The PDK used here is ASAP7 with modified .lib files: the timing, capacitance and power values were changed, while the .lef, .gds and wire RC files are unchanged. All results below are for the modified .lib, and differ from what the original PDK gives.

**src/rtl/mips_datapath.sv**
```systemverilog
// mips_datapath: single-cycle 32-bit MIPS-style datapath without a control unit.
// PC, instruction ROM, 32x32 register file, sign extender, ALU and data RAM.
// All control signals are supplied externally; every instruction retires in one clock.
module mips_datapath #(
    parameter int IMEM_DEPTH = 64,
    parameter int DMEM_DEPTH = 64
) (
    input  logic        clk,
    input  logic        rst,
    input  logic        reg_write_en,
    input  logic        reg_dst,
    input  logic        alu_src,
    input  logic [2:0]  alu_ctrl,
    input  logic        mem_write_en,
    input  logic        mem_to_reg,
    output logic [31:0] pc_out,
    output logic [31:0] alu_result
);

    localparam int IA = $clog2(IMEM_DEPTH);
    localparam int DA = $clog2(DMEM_DEPTH);

    logic [31:0] pc;
    logic [25:0] instr;
    logic [4:0]  rs;
    logic [4:0]  rt;
    logic [4:0]  rd;
    logic [4:0]  wa;
    logic [31:0] regs [32];
    logic [31:0] ram [DMEM_DEPTH] = '{default: '0};
    logic [31:0] rd1;
    logic [31:0] rd2;
    logic [31:0] imm;
    logic [31:0] src_b;
    logic [31:0] ram_rd;
    logic [31:0] wb;

    // The opcode field is never decoded here (control comes from outside),
    // so the ROM only stores instruction bits [25:0]:
    // addi $t0,$0,5 / addi $t1,$0,10 / add $t2,$t0,$t1 / sw $t2,4($0)
    function automatic logic [25:0] rom_word(input logic [IA-1:0] addr);
        case (int'(addr))
            0:       rom_word = 26'h0080005;
            1:       rom_word = 26'h009000A;
            2:       rom_word = 26'h1095020;
            3:       rom_word = 26'h00A0004;
            default: rom_word = 26'h0000000;
        endcase
    endfunction

    assign pc_out = pc;
    assign instr  = rom_word(pc[IA+1:2]);
    assign rs     = instr[25:21];
    assign rt     = instr[20:16];
    assign rd     = instr[15:11];
    assign wa     = reg_dst ? rd : rt;

    assign rd1    = (rs == 5'd0) ? 32'd0 : regs[rs];
    assign rd2    = (rt == 5'd0) ? 32'd0 : regs[rt];
    assign imm    = {{16{instr[15]}}, instr[15:0]};
    assign src_b  = alu_src ? imm : rd2;

    assign ram_rd = ram[alu_result[DA+1:2]];
    assign wb     = mem_to_reg ? ram_rd : alu_result;

    // Program counter: advances by one word every clock, no branches, wraps at 2^32
    always_ff @(posedge clk or posedge rst) begin
        if (rst) begin
            pc <= 32'd0;
        end else begin
            pc <= pc + 32'd4;
        end
    end

    // Register file write port; R0 is never written so it always holds zero
    always_ff @(posedge clk or posedge rst) begin
        if (rst) begin
            for (int i = 0; i < 32; i++) begin
                regs[i] <= 32'd0;
            end
        end else if (reg_write_en && (wa != 5'd0)) begin
            regs[wa] <= wb;
        end
    end

    // Data RAM write port; contents survive reset, only the power-up value is zero
    always_ff @(posedge clk) begin
        if (mem_write_en && !rst) begin
            ram[alu_result[DA+1:2]] <= rd2;
        end
    end

    // ALU: unlisted operation codes produce zero, arithmetic wraps silently
    always_comb begin
        alu_result = 32'd0;
        case (alu_ctrl)
            3'b000:  alu_result = rd1 & src_b;
            3'b001:  alu_result = rd1 | src_b;
            3'b010:  alu_result = rd1 + src_b;
            3'b110:  alu_result = rd1 - src_b;
            3'b111:  alu_result = {31'd0, ($signed(rd1) < $signed(src_b))};
            default: alu_result = 32'd0;
        endcase
    end

endmodule

```
**config.mk**
```make
export PLATFORM = asap7
export DESIGN_NAME = mips_datapath
export DESIGN_NICKNAME = d
export VERILOG_FILES = /design/src/rtl/mips_datapath.sv
export SDC_FILE = /design/constraint.sdc
export NUM_CORES = 2
export LEC_CHECK = 0
export BC_NLDM_LIB_FILES = /design/modified/asap7sc7p5t_AO_RVT_FF_nldm_211120.lib /design/modified/asap7sc7p5t_INVBUF_RVT_FF_nldm_220122.lib /design/modified/asap7sc7p5t_OA_RVT_FF_nldm_211120.lib /design/modified/asap7sc7p5t_SIMPLE_RVT_FF_nldm_211120.lib /design/modified/asap7sc7p5t_SEQ_RVT_FF_nldm_220123.lib
export BUFFER_PORTS_ARGS = -buffer_cell BUFx2_ASAP7_75t_R
export CORE_MARGIN = 2.5
export CORE_UTILIZATION = 40
export CORNER = BC
export DETAILED_ROUTE_END_ITERATION = 12
export HOLD_SLACK_MARGIN = 6.0
export PLACE_DENSITY_LB_ADDON = 0.25
export SYNTH_ARGS = -nofsm -noshare
export SYNTH_HDL_FRONTEND = slang
export SYNTH_SLANG_ARGS = --single-unit
```
**constraint.sdc**
```tcl
# times in ps, capacitances in fF
create_clock -name clk -period 2110 [get_ports clk]
set_input_delay 105.5 -clock clk [delete_from_list [all_inputs] [get_ports clk]]
set_output_delay 105.5 -clock clk [all_outputs]
set_load 2 [all_outputs]
```
**asap7_excerpts/config.mk**
```make
# Excerpt of asap7/config.mk
# A value set with ?= is a default, which the design's own settings replace.
export DONT_USE_CELLS          = *x1p*_ASAP7* *xp*_ASAP7*
export DONT_USE_CELLS          += SDF* ICG*
export IO_PLACER_H             ?= M4
export IO_PLACER_V             ?= M5
export MIN_ROUTING_LAYER       ?= M2
export MIN_CLK_ROUTING_LAYER   ?= M4
export MAX_ROUTING_LAYER       ?= M7
```
**asap7_excerpts/tech.lef**
```lef
# Excerpt of asap7/lef/asap7_tech_1x_201209.lef
LAYER M1
  TYPE ROUTING ;
  DIRECTION VERTICAL ;
  PITCH 0.036 ;
  WIDTH 0.018 ;
END M1
LAYER M2
  TYPE ROUTING ;
  DIRECTION HORIZONTAL ;
  WIDTH 0.018 ;
  PITCH 0.045 0.036 ;
END M2
LAYER M3
  TYPE ROUTING ;
  DIRECTION VERTICAL ;
  PITCH 0.036 ;
  WIDTH 0.018 ;
END M3
LAYER M4
  TYPE ROUTING ;
  DIRECTION HORIZONTAL ;
  PITCH 0.048 ;
  WIDTH 0.024 ;
END M4
LAYER M5
  TYPE ROUTING ;
  DIRECTION VERTICAL ;
  PITCH 0.048 ;
  WIDTH 0.024 ;
END M5
LAYER M6
  TYPE ROUTING ;
  DIRECTION HORIZONTAL ;
  PITCH 0.064 ;
  WIDTH 0.032 ;
END M6
LAYER M7
  TYPE ROUTING ;
  DIRECTION VERTICAL ;
  PITCH 0.064 ;
  WIDTH 0.032 ;
  TYPE ROUTING ;
  DIRECTION VERTICAL ;
END M7
# Excerpt of asap7/lef/asap7sc7p5t_28_R_1x_220121a.lef
SITE asap7sc7p5t
  CLASS CORE ;
  SIZE 0.054 BY 0.270 ;
END asap7sc7p5t
```
**asap7_excerpts/setRC.tcl**
```tcl
# Excerpt of asap7/setRC.tcl
# Resistance in kohm and capacitance in fF, per um of wire. Final timing uses extracted values instead.
set_layer_rc -layer M2 -resistance 4.62311E-02 -capacitance 1.84542E-01
set_layer_rc -layer M3 -resistance 3.63251E-02 -capacitance 1.53955E-01
set_layer_rc -layer M4 -resistance 2.03083E-02 -capacitance 1.89434E-01
set_layer_rc -layer M5 -resistance 1.93005E-02 -capacitance 1.71593E-01
set_layer_rc -layer M6 -resistance 1.18619E-02 -capacitance 1.76146E-01
set_layer_rc -layer M7 -resistance 1.25311E-02 -capacitance 1.47030E-01
set_wire_rc -signal -resistance 3.23151E-02 -capacitance 1.73323E-01
set_wire_rc -clock -resistance 5.13971E-02 -capacitance 1.44549E-01
```
**asap7_excerpts/modified/cells.lib**
```liberty
/* Modified .lib (not the original ASAP7 values) */
/* Excerpt of the modified library that the flow read. Cells: for some kinds of gate, the type with
   the most instances after synthesis. Some cells of the worst setup path after synthesis are
   included. Delay tables are given for some arcs of that path, cut to the rows and columns near its
   slews and loads. Where several tables fit an arc's edges, the slowest sets its delay; tables that
   set no delay on this path are left out. Further tables are examples, with their first few index
   points only. Units and nominal conditions, the same in each file, are given once. Other cells,
   attributes and tables are omitted. */
/* /design/modified/asap7sc7p5t_AO_RVT_FF_nldm_211120.lib (modified) */
library (asap7sc7p5t_AO_RVT_FF_nldm_211120) {
  delay_model : table_lookup;
  capacitive_load_unit (1,ff);
  leakage_power_unit : "1pW";
  time_unit : "1ps";
  voltage_unit : "1V";
  nom_voltage : 0.77;
  lu_table_template (delay_template_7x7_x1) {
    variable_1 : input_net_transition;
    variable_2 : total_output_net_capacitance;
  }
  power_lut_template (power_template_7x7_x1) {
    variable_1 : input_transition_time;
    variable_2 : total_output_net_capacitance;
  }
  cell (AO21x1_ASAP7_75t_R) {
    area : 0.08748;
    leakage_power () {
      value : 94.3174;
    }
    pin (Y) {
      direction : output;
      function : "(A1 * A2) + (B)";
      internal_power () {
        related_pin : "B";
        when : "(!A1 * !A2)";
        rise_power (power_template_7x7_x1) {
          index_1 ("5, 10, 20");
          index_2 ("0.72, 1.44, 2.88");
          values ( \
            "0.0847028, 0.0886876, 0.0921434", \
            "0.0806358, 0.0839147, 0.0874915", \
            "0.0782544, 0.0812267, 0.0850041" \
          );
        }
      }
    }
    pin (A1) {
      direction : input;
      capacitance : 0.638608;
    }
    pin (A2) {
      direction : input;
      capacitance : 0.653198;
    }
    pin (B) {
      direction : input;
      capacitance : 0.653497;
    }
  }
  cell (AOI211x1_ASAP7_75t_R) {
    area : 0.17496;
    pin (Y) {
      direction : output;
      function : "(!A1 * !B * !C) + (!A2 * !B * !C)";
      timing () {
        related_pin : "C";
        timing_sense : negative_unate;
        timing_type : combinational;
        when : "(!A1 * A2 * !B)";
        cell_rise (delay_template_7x7_x1) {
          index_1 ("5, 10, 20");
          index_2 ("1.44, 2.88, 5.76");
          values ( \
            "18.6953, 27.7325, 45.5191", \
            "20.8545, 29.9265, 47.789", \
            "25.5621, 34.621, 52.4096" \
          );
        }
      }
    }
    pin (A1) {
      direction : input;
      capacitance : 0.943243;
    }
    pin (A2) {
      direction : input;
      capacitance : 1.02691;
    }
    pin (B) {
      direction : input;
      capacitance : 1.00433;
    }
    pin (C) {
      direction : input;
      capacitance : 1.09147;
    }
  }
}
/* /design/modified/asap7sc7p5t_INVBUF_RVT_FF_nldm_220122.lib (modified) */
library (asap7sc7p5t_INVBUF_RVT_FF_nldm_211120) {
  lu_table_template (delay_template_7x7_x1) {
    variable_1 : input_net_transition;
    variable_2 : total_output_net_capacitance;
  }
  cell (BUFx2_ASAP7_75t_R) {
    area : 0.0729;
    leakage_power () {
      value : 77.411;
    }
    pin (Y) {
      direction : output;
      function : "A";
      timing () {
        related_pin : "A";
        timing_sense : positive_unate;
        timing_type : combinational;
        cell_fall (delay_template_7x7_x1) {
          index_1 ("5, 10, 20, 40, 80, 160");
          index_2 ("1.44, 2.88, 5.76, 11.52");
          values ( \
            "19.8247, 23.0961, 28.7431, 39.0172", \
            "22.2488, 25.5227, 31.1263, 41.3974", \
            "26.8747, 30.1615, 35.7691, 45.9777", \
            "33.9114, 37.3897, 43.1885, 53.5312", \
            "43.7105, 47.4605, 53.419, 64.048", \
            "57.2835, 61.4326, 67.9316, 78.7708" \
          );
        }
      }
    }
    pin (A) {
      direction : input;
      capacitance : 0.444322;
    }
  }
  cell (INVx1_ASAP7_75t_R) {
    area : 0.04374;
    leakage_power () {
      value : 30.3331;
    }
    pin (Y) {
      direction : output;
      function : "!A";
      timing () {
        related_pin : "A";
        timing_sense : negative_unate;
        timing_type : combinational;
        cell_rise (delay_template_7x7_x1) {
          index_1 ("5, 10");
          index_2 ("0.72, 1.44, 2.88");
          values ( \
            "5.71435, 7.88715, 12.1418", \
            "7.34051, 9.73738, 13.9729" \
          );
        }
      }
    }
    pin (A) {
      direction : input;
      capacitance : 0.485438;
    }
  }
}
/* /design/modified/asap7sc7p5t_OA_RVT_FF_nldm_211120.lib (modified) */
library (asap7sc7p5t_OA_RVT_FF_nldm_211120) {
  lu_table_template (delay_template_7x7_x1) {
    variable_1 : input_net_transition;
    variable_2 : total_output_net_capacitance;
  }
  power_lut_template (power_template_7x7_x1) {
    variable_1 : input_transition_time;
    variable_2 : total_output_net_capacitance;
  }
  cell (OA21x2_ASAP7_75t_R) {
    area : 0.10206;
    leakage_power () {
      value : 73.4037;
    }
    pin (Y) {
      direction : output;
      function : "(A1 * B) + (A2 * B)";
      internal_power () {
        related_pin : "B";
        when : "(!A1 * A2)";
        rise_power (power_template_7x7_x1) {
          index_1 ("5, 10, 20");
          index_2 ("1.44, 2.88");
          values ( \
            "0.258687, 0.270658", \
            "0.251658, 0.262835", \
            "0.245991, 0.253989" \
          );
        }
      }
    }
    pin (A1) {
      direction : input;
      capacitance : 0.624541;
    }
    pin (A2) {
      direction : input;
      capacitance : 0.654975;
    }
    pin (B) {
      direction : input;
      capacitance : 0.642684;
    }
  }
  cell (OAI21x1_ASAP7_75t_R) {
    area : 0.11664;
    pin (Y) {
      direction : output;
      function : "(!A1 * !A2) + (!B)";
      timing () {
        related_pin : "A1";
        timing_sense : negative_unate;
        timing_type : combinational;
        cell_rise (delay_template_7x7_x1) {
          index_1 ("10, 20, 40");
          index_2 ("0.72, 1.44, 2.88, 5.76");
          values ( \
            "12.1423, 14.6505, 19.5958, 29.327", \
            "15.4837, 18.5861, 23.8835, 33.6941", \
            "20.0274, 24.0628, 30.8619, 42.3352" \
          );
        }
      }
    }
    pin (A1) {
      direction : input;
      capacitance : 1.2516;
    }
    pin (A2) {
      direction : input;
      capacitance : 1.08971;
    }
    pin (B) {
      direction : input;
      capacitance : 1.39268;
    }
  }
}
/* /design/modified/asap7sc7p5t_SIMPLE_RVT_FF_nldm_211120.lib (modified) */
library (asap7sc7p5t_SIMPLE_RVT_FF_nldm_250407) {
  lu_table_template (delay_template_7x7) {
    variable_1 : input_net_transition;
    variable_2 : total_output_net_capacitance;
  }
  cell (AND2x2_ASAP7_75t_R) {
    area : 0.08748;
    cell_leakage_power : 71.2838;
    leakage_power () {
      value : 71.2838;
    }
    pin (Y) {
      direction : output;
      function : "(A * B)";
    }
    pin (A) {
      direction : input;
      capacitance : 0.492008;
    }
    pin (B) {
      direction : input;
      capacitance : 0.502;
    }
  }
  cell (AND3x1_ASAP7_75t_R) {
    area : 0.08748;
    pin (Y) {
      direction : output;
      function : "(A * B * C)";
      timing () {
        related_pin : "C";
        timing_sense : positive_unate;
        timing_type : combinational;
        cell_rise (delay_template_7x7) {
          index_1 ("20, 40");
          index_2 ("0.72, 1.44, 2.88");
          values ( \
            "20.1428, 22.9083, 27.6429", \
            "21.9735, 24.8163, 29.6313" \
          );
        }
      }
    }
    pin (A) {
      direction : input;
      capacitance : 0.56839;
    }
    pin (B) {
      direction : input;
      capacitance : 0.532829;
    }
    pin (C) {
      direction : input;
      capacitance : 0.561513;
    }
  }
  cell (FAx1_ASAP7_75t_R) {
    area : 0.20412;
    pin (CON) {
      direction : output;
      function : "(!A * !B) + (!A * !CI) + (!B * !CI)";
      timing () {
        related_pin : "A";
        timing_sense : negative_unate;
        timing_type : combinational;
        when : "(!B * CI)";
        cell_fall (delay_template_7x7) {
          index_1 ("10, 20, 40, 80");
          index_2 ("0.72, 1.44, 2.88");
          values ( \
            "20.5614, 25.523, 35.3303", \
            "23.6767, 28.8911, 38.7074", \
            "28.179, 34.1015, 44.892", \
            "34.3383, 41.508, 54.2563" \
          );
        }
      }
    }
    pin (SN) {
      direction : output;
      function : "(A * B * !CI) + (A * !B * CI) + (!A * B * CI) + (!A * !B * !CI)";
    }
    pin (A) {
      direction : input;
      capacitance : 1.77765;
    }
    pin (B) {
      direction : input;
      capacitance : 1.95052;
    }
    pin (CI) {
      direction : input;
      capacitance : 1.43662;
    }
  }
  cell (MAJx2_ASAP7_75t_R) {
    area : 0.13122;
    cell_leakage_power : 144.297;
    leakage_power () {
      value : 144.297;
    }
    pin (Y) {
      direction : output;
      function : "(A * B) + (A * C) + (B * C)";
    }
    pin (A) {
      direction : input;
      capacitance : 0.574277;
    }
    pin (B) {
      direction : input;
      capacitance : 1.08811;
    }
    pin (C) {
      direction : input;
      capacitance : 0.937042;
    }
  }
  cell (NAND2x1_ASAP7_75t_R) {
    area : 0.08748;
    cell_leakage_power : 46.0044;
    leakage_power () {
      value : 46.0044;
    }
    pin (Y) {
      direction : output;
      function : "(!A) + (!B)";
      timing () {
        related_pin : "B";
        timing_sense : negative_unate;
        timing_type : combinational;
        cell_rise (delay_template_7x7) {
          index_1 ("10, 20, 40");
          index_2 ("0.72, 1.44");
          values ( \
            "9.6768, 12.2963", \
            "12.4573, 15.9216", \
            "16.5288, 21.0676" \
          );
        }
      }
    }
    pin (A) {
      direction : input;
      capacitance : 0.873974;
    }
    pin (B) {
      direction : input;
      capacitance : 0.875246;
    }
  }
  cell (NOR2x1_ASAP7_75t_R) {
    area : 0.08748;
    cell_leakage_power : 51.3776;
    leakage_power () {
      value : 51.3776;
    }
    pin (Y) {
      direction : output;
      function : "(!A * !B)";
      timing () {
        related_pin : "A";
        timing_sense : negative_unate;
        timing_type : combinational;
        cell_rise (delay_template_7x7) {
          index_1 ("5, 10, 20");
          index_2 ("0.72, 1.44");
          values ( \
            "7.61952, 9.74092", \
            "8.98815, 11.1773", \
            "10.7514, 13.3614" \
          );
        }
      }
    }
    pin (A) {
      direction : input;
      capacitance : 0.751714;
    }
    pin (B) {
      direction : input;
      capacitance : 0.761891;
    }
  }
  cell (OR3x1_ASAP7_75t_R) {
    area : 0.08748;
    cell_leakage_power : 76.447;
    leakage_power () {
      value : 76.447;
    }
    pin (Y) {
      direction : output;
      function : "(A) + (B) + (C)";
      timing () {
        related_pin : "A";
        timing_sense : positive_unate;
        timing_type : combinational;
        cell_rise (delay_template_7x7) {
          index_1 ("5, 10");
          index_2 ("0.72, 1.44, 2.88");
          values ( \
            "10.8842, 13.152, 17.4027", \
            "12.4175, 14.6882, 18.947" \
          );
        }
      }
    }
    pin (A) {
      direction : input;
      capacitance : 0.509882;
    }
    pin (B) {
      direction : input;
      capacitance : 0.478286;
    }
    pin (C) {
      direction : input;
      capacitance : 0.504089;
    }
  }
  cell (TIEHIx1_ASAP7_75t_R) {
    area : 0.04374;
    cell_leakage_power : 1.05511;
    leakage_power () {
      value : 1.05511;
    }
    pin (H) {
      direction : output;
      function : "1";
    }
  }
  cell (XNOR2x2_ASAP7_75t_R) {
    area : 0.16038;
    cell_leakage_power : 92.619;
    leakage_power () {
      value : 92.619;
    }
    pin (Y) {
      direction : output;
      function : "(A * B) + (!A * !B)";
      timing () {
        related_pin : "A";
        timing_sense : non_unate;
        timing_type : combinational;
        cell_rise (delay_template_7x7) {
          index_1 ("5, 10");
          index_2 ("1.44, 2.88");
          values ( \
            "34.4206, 38.1845", \
            "36.3386, 40.1114" \
          );
        }
      }
    }
    pin (A) {
      direction : input;
      capacitance : 0.76839;
    }
    pin (B) {
      direction : input;
      capacitance : 0.720181;
    }
  }
}
/* /design/modified/asap7sc7p5t_SEQ_RVT_FF_nldm_220123.lib (modified) */
library (asap7sc7p5t_SEQ_RVT_FF_nldm_220123) {
  lu_table_template (delay_template_7x7) {
    variable_1 : input_net_transition;
    variable_2 : total_output_net_capacitance;
  }
  power_lut_template (passive_power_template_7x1) {
    variable_1 : input_transition_time;
  }
  cell (DFFHQNx1_ASAP7_75t_R) {
    area : 0.2916;
    leakage_power () {
      value : 103.982;
    }
    pin (QN) {
      direction : output;
      function : "IQN";
      timing () {
        related_pin : "CLK";
        timing_sense : non_unate;
        timing_type : rising_edge;
        cell_rise (delay_template_7x7) {
          index_1 ("5, 10");
          index_2 ("0.72, 1.44");
          values ( \
            "43.8814, 48.2121", \
            "45.9261, 50.2051" \
          );
        }
      }
    }
    pin (CLK) {
      direction : input;
      capacitance : 0.480249;
      internal_power () {
        when : "(!D * !QN)";
        fall_power (passive_power_template_7x1) {
          index_1 ("5, 10, 20");
          values ( \
            "0.890524, 0.883336, 0.876938" \
          );
        }
      }
    }
    pin (D) {
      direction : input;
      capacitance : 0.571642;
    }
    ff (IQN,IQNN) {
      clocked_on : "CLK";
      next_state : "!D";
    }
  }
}
```
(results with the modified .lib)
After elaboration in Yosys (flattened, before gate mapping)
Memories as Yosys holds them, arrays and structs flattened. Index checks and enable logic that the tools add are counted.

RAM bits: 2048. Register bits after elaboration: 1056. Bits of input ports: 10. Logic and storage cells: 81. Memories: 1. Output and inout bits: 64.

$add $sub $neg: 3. Multiplexer cells: 18. Eq/ne operators: 7. Reductions and logical operators: 9. Bitwise logic cells: 5. Order comparisons: 5.

Memory list: ram (words 64, bits a word 32, rd ports 1, clocked after memory_dff 0, wr ports 1, RTL line 30) `logic [31:0] ram [DMEM_DEPTH] = '{default: '0};`.

Operator list (number): bitwise mux 1024 bit (1); binary-select mux 32 bit (select 5 bit) (2); two-way mux 32 bit (9); demux 32 bit (select 5 bit) (1); one-hot mux 32 bit (5 select lines) (1); one-hot mux 25 bit (4 select lines) (1); adder 32 x 3 -> 32 bit, second input constant (1); adder 32 bit (1); AND 32 bit (1); less-than comparator 32 bit (1); bitwise OR 32 bit (1); subtractor 32 bit (1); >= comparator 6 bit, second input constant (3); inverter 5 -> 6 bit (3); == test 6 x 2 -> 1 bit, second input constant (2); zero test 5 bit (2); == test 3 bit, second input constant (2); == test 6 x 1 -> 1 bit, second input constant (1); zero test 6 bit (1); less-than comparator 6 x 1 -> 1 bit, second input constant (1); two-way mux 5 bit (1); nonzero test 5 bit (1); == test 3 x 1 -> 1 bit, second input constant (1); == test 3 x 2 -> 1 bit, second input constant (1); 4 further kinds (7).

Depth between registers and ports, before layout
An unclocked memory read counts as a cell.

Depth in word-level cells: 13. Gate-level depth with buffers: 24. Gate-level depth less buffers: 21.

Least setup slack after synthesis
OpenSTA, ideal clock, no wires.

Path kind: input port to flip-flop. From: in alu_src. To: mem ram[10][22]. Setup time: 19.9 ps. Data required time: 2090.1 ps. Setup slack: 1173.0 ps. Stages: 23. Path buffers: 12. Arrival: 917.0 ps. Cell sequence: BUFx2 > BUFx2 > BUFx2 > BUFx2 > BUFx2 > BUFx2 > OAI21x1 > FAx1 > FAx1 > AO32x1 > AO31x2 > AOI211x1 > BUFx3 > BUFx2 > BUFx2 > BUFx3 > AND3x1 > AND3x1 > BUFx3 > NAND2x1 > BUFx2 > NAND2x1 > OA21x2.

Longest elaborated chain between the ends: 3. Elaborated cells on any way between the ends: 6. Those cells by class: add/sub: 2; mux: 2; bitwise: 2.

RTL lines: start, declared (RTL line 12) `input logic alu_src,`; two-way mux 32 bit (*) (RTL line 61) `assign src_b = alu_src ? imm : rd2;`; subtractor 32 bit (tied with other cells) (RTL line 100) `3'b110: alu_result = rd1 - src_b;`; one-hot mux 32 bit (5 select lines) (*) (RTL line 96) `case (alu_ctrl)`; end, declared (RTL line 30).

Mark *: on every way between the ends. The rest lies on a longest branch, timed or not.

Worst setup path after layout
From: reg pc[3], in the netlist pc_out[3]. To: mem ram[47][20].

Longest elaborated chain between the ends: 10. Elaborated cells on any way between the ends: 23. Those cells by class: add/sub: 2; eq/ne: 3; mux: 11; bitwise: 4; reduce/logical: 3.

RTL lines: start, declared (RTL line 23) `logic [31:0] pc;`; start signal, assigned (RTL line 71) `pc <= pc + 32'd4;`; == test 6 x 2 -> 1 bit (tied with other cells) (RTL line 42) `case (int'(addr))`; one-hot mux 25 bit (4 select lines) (*) (RTL line 42); inverter 5 -> 6 bit (implied by the code) (RTL line 59) `assign rd2 = (rt == 5'd0) ? 32'd0 : regs[rt];`; binary-select mux 32 bit (select 5 bit) (RTL line 59); two-way mux 32 bit (implied by the code) (2 in series) (RTL line 59); two-way mux 32 bit (RTL line 59); two-way mux 32 bit (RTL line 61); subtractor 32 bit (tied with other cells) (RTL line 100); one-hot mux 32 bit (5 select lines) (RTL line 96).

Mark *: on every way between the ends. The rest lies on a longest branch, timed or not. The select of a mux whose other input is x is not followed.

Use of the excerpt's cells after synthesis
Cells by type: DFFHQNx1 (number 2048, area of all instances 597.197 µm²); AO21x1 (number 1552, area of all instances 135.769 µm²); NAND2x1 (number 1546, area of all instances 135.244 µm²); OA21x2 (number 1336, area of all instances 136.352 µm²); BUFx2 (number 1094, area of all instances 79.753 µm²); NOR2x1 (number 995, area of all instances 87.043 µm²); AND2x2 (number 930, area of all instances 81.356 µm²); INVx1 (number 454, area of all instances 19.858 µm²); OR3x1 (number 284, area of all instances 24.844 µm²); AND3x1 (number 100, area of all instances 8.748 µm²); XNOR2x2 (number 87, area of all instances 13.953 µm²); OAI21x1 (number 86, area of all instances 10.031 µm²); AOI211x1 (number 30, area of all instances 5.249 µm²); MAJx2 (number 17, area of all instances 2.231 µm²); FAx1 (number 4, area of all instances 0.816 µm²); TIEHIx1 (number 1, area of all instances 0.044 µm²); other types (39) (number 1923, area of all instances 264.088 µm²); all cells (number 12487, area of all instances 1602.575 µm²).

Worst setup path after synthesis, arc by arc
OpenSTA, ideal clock, no wires.

Path kind: input port to flip-flop. Arrival at the input port: 105.5 ps.

Arc by arc: BUFx2 (arc A to Y, edge in and out fall to fall, input slew 0.0 ps, load capacitance 5.14 fF, arc delay 25.1 ps); BUFx2 (arc A to Y, edge in and out fall to fall, input slew 23.3 ps, load capacitance 7.75 fF, arc delay 40.5 ps); BUFx2 (arc A to Y, edge in and out fall to fall, input slew 33.0 ps, load capacitance 5.63 fF, arc delay 40.3 ps); BUFx2 (arc A to Y, edge in and out fall to fall, input slew 26.1 ps, load capacitance 7.76 fF, arc delay 41.6 ps); BUFx2 (arc A to Y, edge in and out fall to fall, input slew 33.2 ps, load capacitance 6.67 fF, arc delay 42.3 ps); BUFx2 (arc A to Y, edge in and out fall to fall, input slew 29.7 ps, load capacitance 8.42 fF, arc delay 44.1 ps); OAI21x1 (arc A1 to Y, edge in and out fall to rise, input slew 35.7 ps, load capacitance 1.78 fF, arc delay 24.4 ps); FAx1 (arc A to CON, edge in and out rise to fall, input slew 30.1 ps, load capacitance 2.71 fF, arc delay 40.6 ps); FAx1 (arc A to CON, edge in and out fall to rise, input slew 63.8 ps, load capacitance 1.99 fF, arc delay 54.9 ps); FAx1 (arc CON to SN, edge in and out rise to fall, input slew 76.4 ps, load capacitance 0.45 fF, arc delay 24.8 ps); AO32x1 (arc B2 to Y, edge in and out fall to fall, input slew 45.0 ps, load capacitance 2.30 fF, arc delay 61.1 ps); AO31x2 (arc B to Y, edge in and out fall to fall, input slew 27.1 ps, load capacitance 1.09 fF, arc delay 32.5 ps); AOI211x1 (arc C to Y, edge in and out fall to rise, input slew 10.5 ps, load capacitance 1.46 fF, arc delay 21.3 ps); BUFx3 (arc A to Y, edge in and out rise to rise, input slew 35.6 ps, load capacitance 4.62 fF, arc delay 32.7 ps); BUFx2 (arc A to Y, edge in and out rise to rise, input slew 19.5 ps, load capacitance 4.50 fF, arc delay 31.9 ps); BUFx2 (arc A to Y, edge in and out rise to rise, input slew 24.5 ps, load capacitance 6.04 fF, arc delay 36.6 ps); BUFx3 (arc A to Y, edge in and out rise to rise, input slew 31.2 ps, load capacitance 7.91 fF, arc delay 36.2 ps); AND3x1 (arc C to Y, edge in and out rise to rise, input slew 28.6 ps, load capacitance 1.12 fF, arc delay 22.5 ps); AND3x1 (arc C to Y, edge in and out rise to rise, input slew 22.1 ps, load capacitance 0.53 fF, arc delay 19.6 ps); BUFx3 (arc A to Y, edge in and out rise to rise, input slew 9.0 ps, load capacitance 5.68 fF, arc delay 25.6 ps); NAND2x1 (arc B to Y, edge in and out rise to fall, input slew 21.5 ps, load capacitance 6.17 fF, arc delay 26.3 ps); BUFx2 (arc A to Y, edge in and out fall to fall, input slew 40.2 ps, load capacitance 8.75 fF, arc delay 48.6 ps); NAND2x1 (arc B to Y, edge in and out fall to rise, input slew 37.3 ps, load capacitance 0.64 fF, arc delay 15.5 ps); OA21x2 (arc B to Y, edge in and out rise to rise, input slew 17.2 ps, load capacitance 0.57 fF, arc delay 22.5 ps).

Arrival: 917.0 ps. Data required time: 2090.1 ps. Setup slack: 1173.0 ps.

(results with the modified .lib)
==> impl_results.md <==
- Initial core utilization: 40.29%
- Number of inserted diodes: 0
- Number of buffer cells added on primary ports: 71
- Initial drt markers: 3198
- Post-synthesis instance total: 12490
- Final-report setup violation count: 0
- Syn-to-layout area delta: 1.923%
- Areal power density over the cells: around 2000 mW/mm2
- Crit start category: register
- Count of endpoints failing hold in the final timing report: 0
- Max IR drop VDD: around 0.0011 V
- Switching power of the nets: 0.0006159 W
- Sum of routed wire length over all layers: 48680 um
- Number of max-cap violations: 0
- Final layout net count: 11790
- Number of placement rows: 233
- Height of the die: 68.30 um
- Int Pwr: 0.002715 W
- Fmax: 0.7875 GHz
- Overall overflow remaining after global route: 0
- Combinational share of power: under 10%
- Failing checks: slew limit
- Clock Latency Late Sink: approximately 140 ps
- P_leak: 956.4 nW
- Sum of net half-perimeters after detailed placement: 29690 um
- Signal arrival time at the worst endpoint: ~1400 ps
- I/O pins: 74
- Fraction of layout instances using a drive strength above 1: around a third
- Deepest level of the CTS H-tree: 4
- Worst clock skew on the final layout: approximately 16 ps
- Remaining routing DRC violations: 0
- Synth Flop Type: DFFHQNx1
- Post-layout instance area: 0.001633 mm2
- Ratio of final minimum period to clock period: between 60% and 70%
- Critical setup path kind: reg2reg
- Normalized max-slew margin: -3.025%
- Status: complete, but fails checks
- Share of power burned in registers: 57.7%
- Placeable core region: 0.003978 mm2
- Largest fanout of any net on the critical path: a little under 80
- DIE AREA: around 0.0047 mm2
- Part of the Yosys area used for sequential elements: about two fifths
- Part of the power in the clock network: 39.5%
- Clock Pin Slew Worst Setup and Hold Paths: ~19 ps
- RSZ-0062 raised after global routing: false
- Num CTS Buffers: 140
- Count of cell types in the netlist: 55
- Number of cells upsized or downsized after cts: 0
- Total via count after detailed routing: around 120k
- CTS sink count: 2174
- Hold buffer count at cts: 6
- Die span in x: 68.30 um
- First-pass iteration count of the detailed router: 5
- Maximum number of pins on one net before global-route repair: 119
- Critical Path Sink Type: register
- Warning count from the yosys run: 1
- Global-route usage over all layers: a little under an eighth
- Max-slew violation count: 27
- Via count of the first global-routing pass: 98250
- Fin crit period: 1270 ps
- Global-route wire length before repair: 67220 um
- Least-Margin Pin Slew: 329.7 ps
- Sum Neg Setup Slack: 0 ps
- Gpl congestion: 0.6060
- Area of the mapped netlist: 0.001603 mm2
- Share of flip-flops with an asynchronous set or reset: 5.796%
- Switching share of power: 18.49%
- Number of synthesized register bits: 2174
- Type of the worst min-delay path: in2reg
- Clock tree from TritonCTS: done
- Antenna-violating nets left: 0
- Cell area after placement: ~0.0016 mm2
- Number of post-CTS setup repair buffers: 0
- Most used cells in the layout excluding fill and tap cells: DFFHQNx1 (2048), AO21x1 (1552), NAND2x1 (1539)
- Root buffer selected by CTS: BUFx16f
- Buffer levels on the longest clock path: 4
- Most common cell after layout, fill and taps aside: DFFHQNx1
- Mean instance size in the synthesized netlist: 0.1283 um2
- CP required: 2233 ps
- Via-to-Cell Ratio: 9.294
- Avg WL per Cell: 3.869 um
## Yosys cell counts, types with 48 or more instances
cell            n  share of area, %
BUFx2        1094               5.0
XNOR2x2        87              0.87
INVx1         454               1.2
DFFHQNx1     2048                37
AO32x1         48              0.35
OR2x2          97              0.53
BUFx3         141              0.77
NAND2x1      1546               8.4
AO221x1       272               2.5
DFFASRHQNx1   126               3.0
AND3x1        100              0.55
OA211x2       738               5.4
OR4x1          55              0.35
OA21x2       1336               8.5
OAI21x1        86              0.63
AND2x2        930               5.1
OR3x1         284               1.6
AOI21x1       160               1.2
NOR2x1        995               5.4
AO21x1       1552               8.5
## worst max-delay path, stage by stage, from the launching register on
cell and delay (ps):
DFFASRHQNx1 52, BUFx3 81, INVx2 121, AND3x1 115
AND2x2 44, XNOR2x2 59, AND3x1 17, AO221x1 51
XNOR2x1 37, AOI221x1 22, BUFx3 43, INVx2 33
BUFx3 85, AND3x1 80, BUFx3 80, NAND2x2 126
OA21x2 50
## metrics by stage
step / hold WS, ps / utilization [%] / setup WS (ps) / cells / total power [W]
4_1_cts: 15.39 / 41.04 / 876.1 / 12580 / 0.003334
3_5_place_dp: 57.66 / 39.19 / 893.4 / 12330 / 0.002087
2_1_floorplan: 41.31 / - / 1173 / 12610 / 0.002076
5_1_grt: 31.12 / 41.06 / 827.8 / 12580 / 0.003382
6_report: 43.14 / 41.06 / 840.1 / 12580 / 0.003332
3_3_place_gp: 57.56 / 39.18 / 884.1 / 12320 / 0.002086
## layout make-up
| class | count | area (um2) |
|---|---|---|
| Multi-Input combinational cell | 8598 | 843.8 |
| Clock buffer | 164 | 65.83 |
| Timing Repair Buffer | 271 | 25.15 |
| Tap cell | 701 | 20.44 |
| Clock inverter | 84 | 7.100 |
| Tie cell | 128 | 5.599 |
| Fill cell | 18300 | 2345 |
| Inverter | 462 | 20.56 |
| Sequential cell | 2174 | 645.0 |
## cell families (layout without fill, tap and decap cells)
group / count (synthesis) / count (layout) / synth area share, %
AOI/OAI and AO/OA: 4323 / 4323 / 28.38
and+or+nand+nor: 4148 / 4148 / 22.96
DFF: 2174 / 2174 / 40.25
buffers and inverters: 1713 / 981 / 7.151
xor gates and xnor gates: 106 / 106 / 1.065
adders and majority gates: 21 / 21 / 0.1901
other: 2 / 128 / 0.005459
## state kept, by name, summed over array words and instances (netlist names)
| name | cells |
|---|---|
| ram | 2048 |
| regs | 96 |
| pc_out | 30 |
## worst paths after layout
kind / start / depth (start not counted) / endpoint / slack, ps
max in group asynchronous: rst / 5 / pc_out[25]$_DFF_PP0_ / 1883
min: reg_dst / 4 / regs[766]$_DFFE_PP0P_ / 43
max: pc_out[3]$_DFF_PP0_ / 16 / ram[47][20]$_DFFE_PP_ / 840
max reg2reg: pc_out[3]$_DFF_PP0_ / 16 / ram[47][20]$_DFFE_PP_ / 840
min in group asynchronous: rst / 4 / regs[767]$_DFFE_PP0P_ / 48
min reg2reg: ram[59][4]$_DFFE_PP_ / 2 / ram[59][4]$_DFFE_PP_ / 58
## power groups by stage
| stage | clock [W] | combinational (W) | sequential (W) |
|---|---|---|---|
| after floorplan | 0 | 0.0000847 | 0.00199 |
| after global placement | 0 | 0.0000920 | 0.00199 |
| after detailed placement | 0 | 0.0000927 | 0.00199 |
| after CTS | 0.00132 | 0.0000934 | 0.00192 |
| after global routing | 0.00136 | 0.0000987 | 0.00192 |
| final | 0.00132 | 0.0000947 | 0.00192 |
## per-layer routing
| metal | GRT usage, % | wire length (um) | up-vias |
|---|---|---|---|
| M1 | - | - | 41010 |
| M2 | 27.56 | 17940 | 67040 |
| M3 | 24.09 | 23010 | 8218 |
| M4 | 4.114 | 6320 | 649 |
| M5 | 2.255 | 1406 | 14 |
| M6 | 0 | 11 | 0 |
| M7 | 0 | 0 | - |
Power figures use the tool's default switching activity.
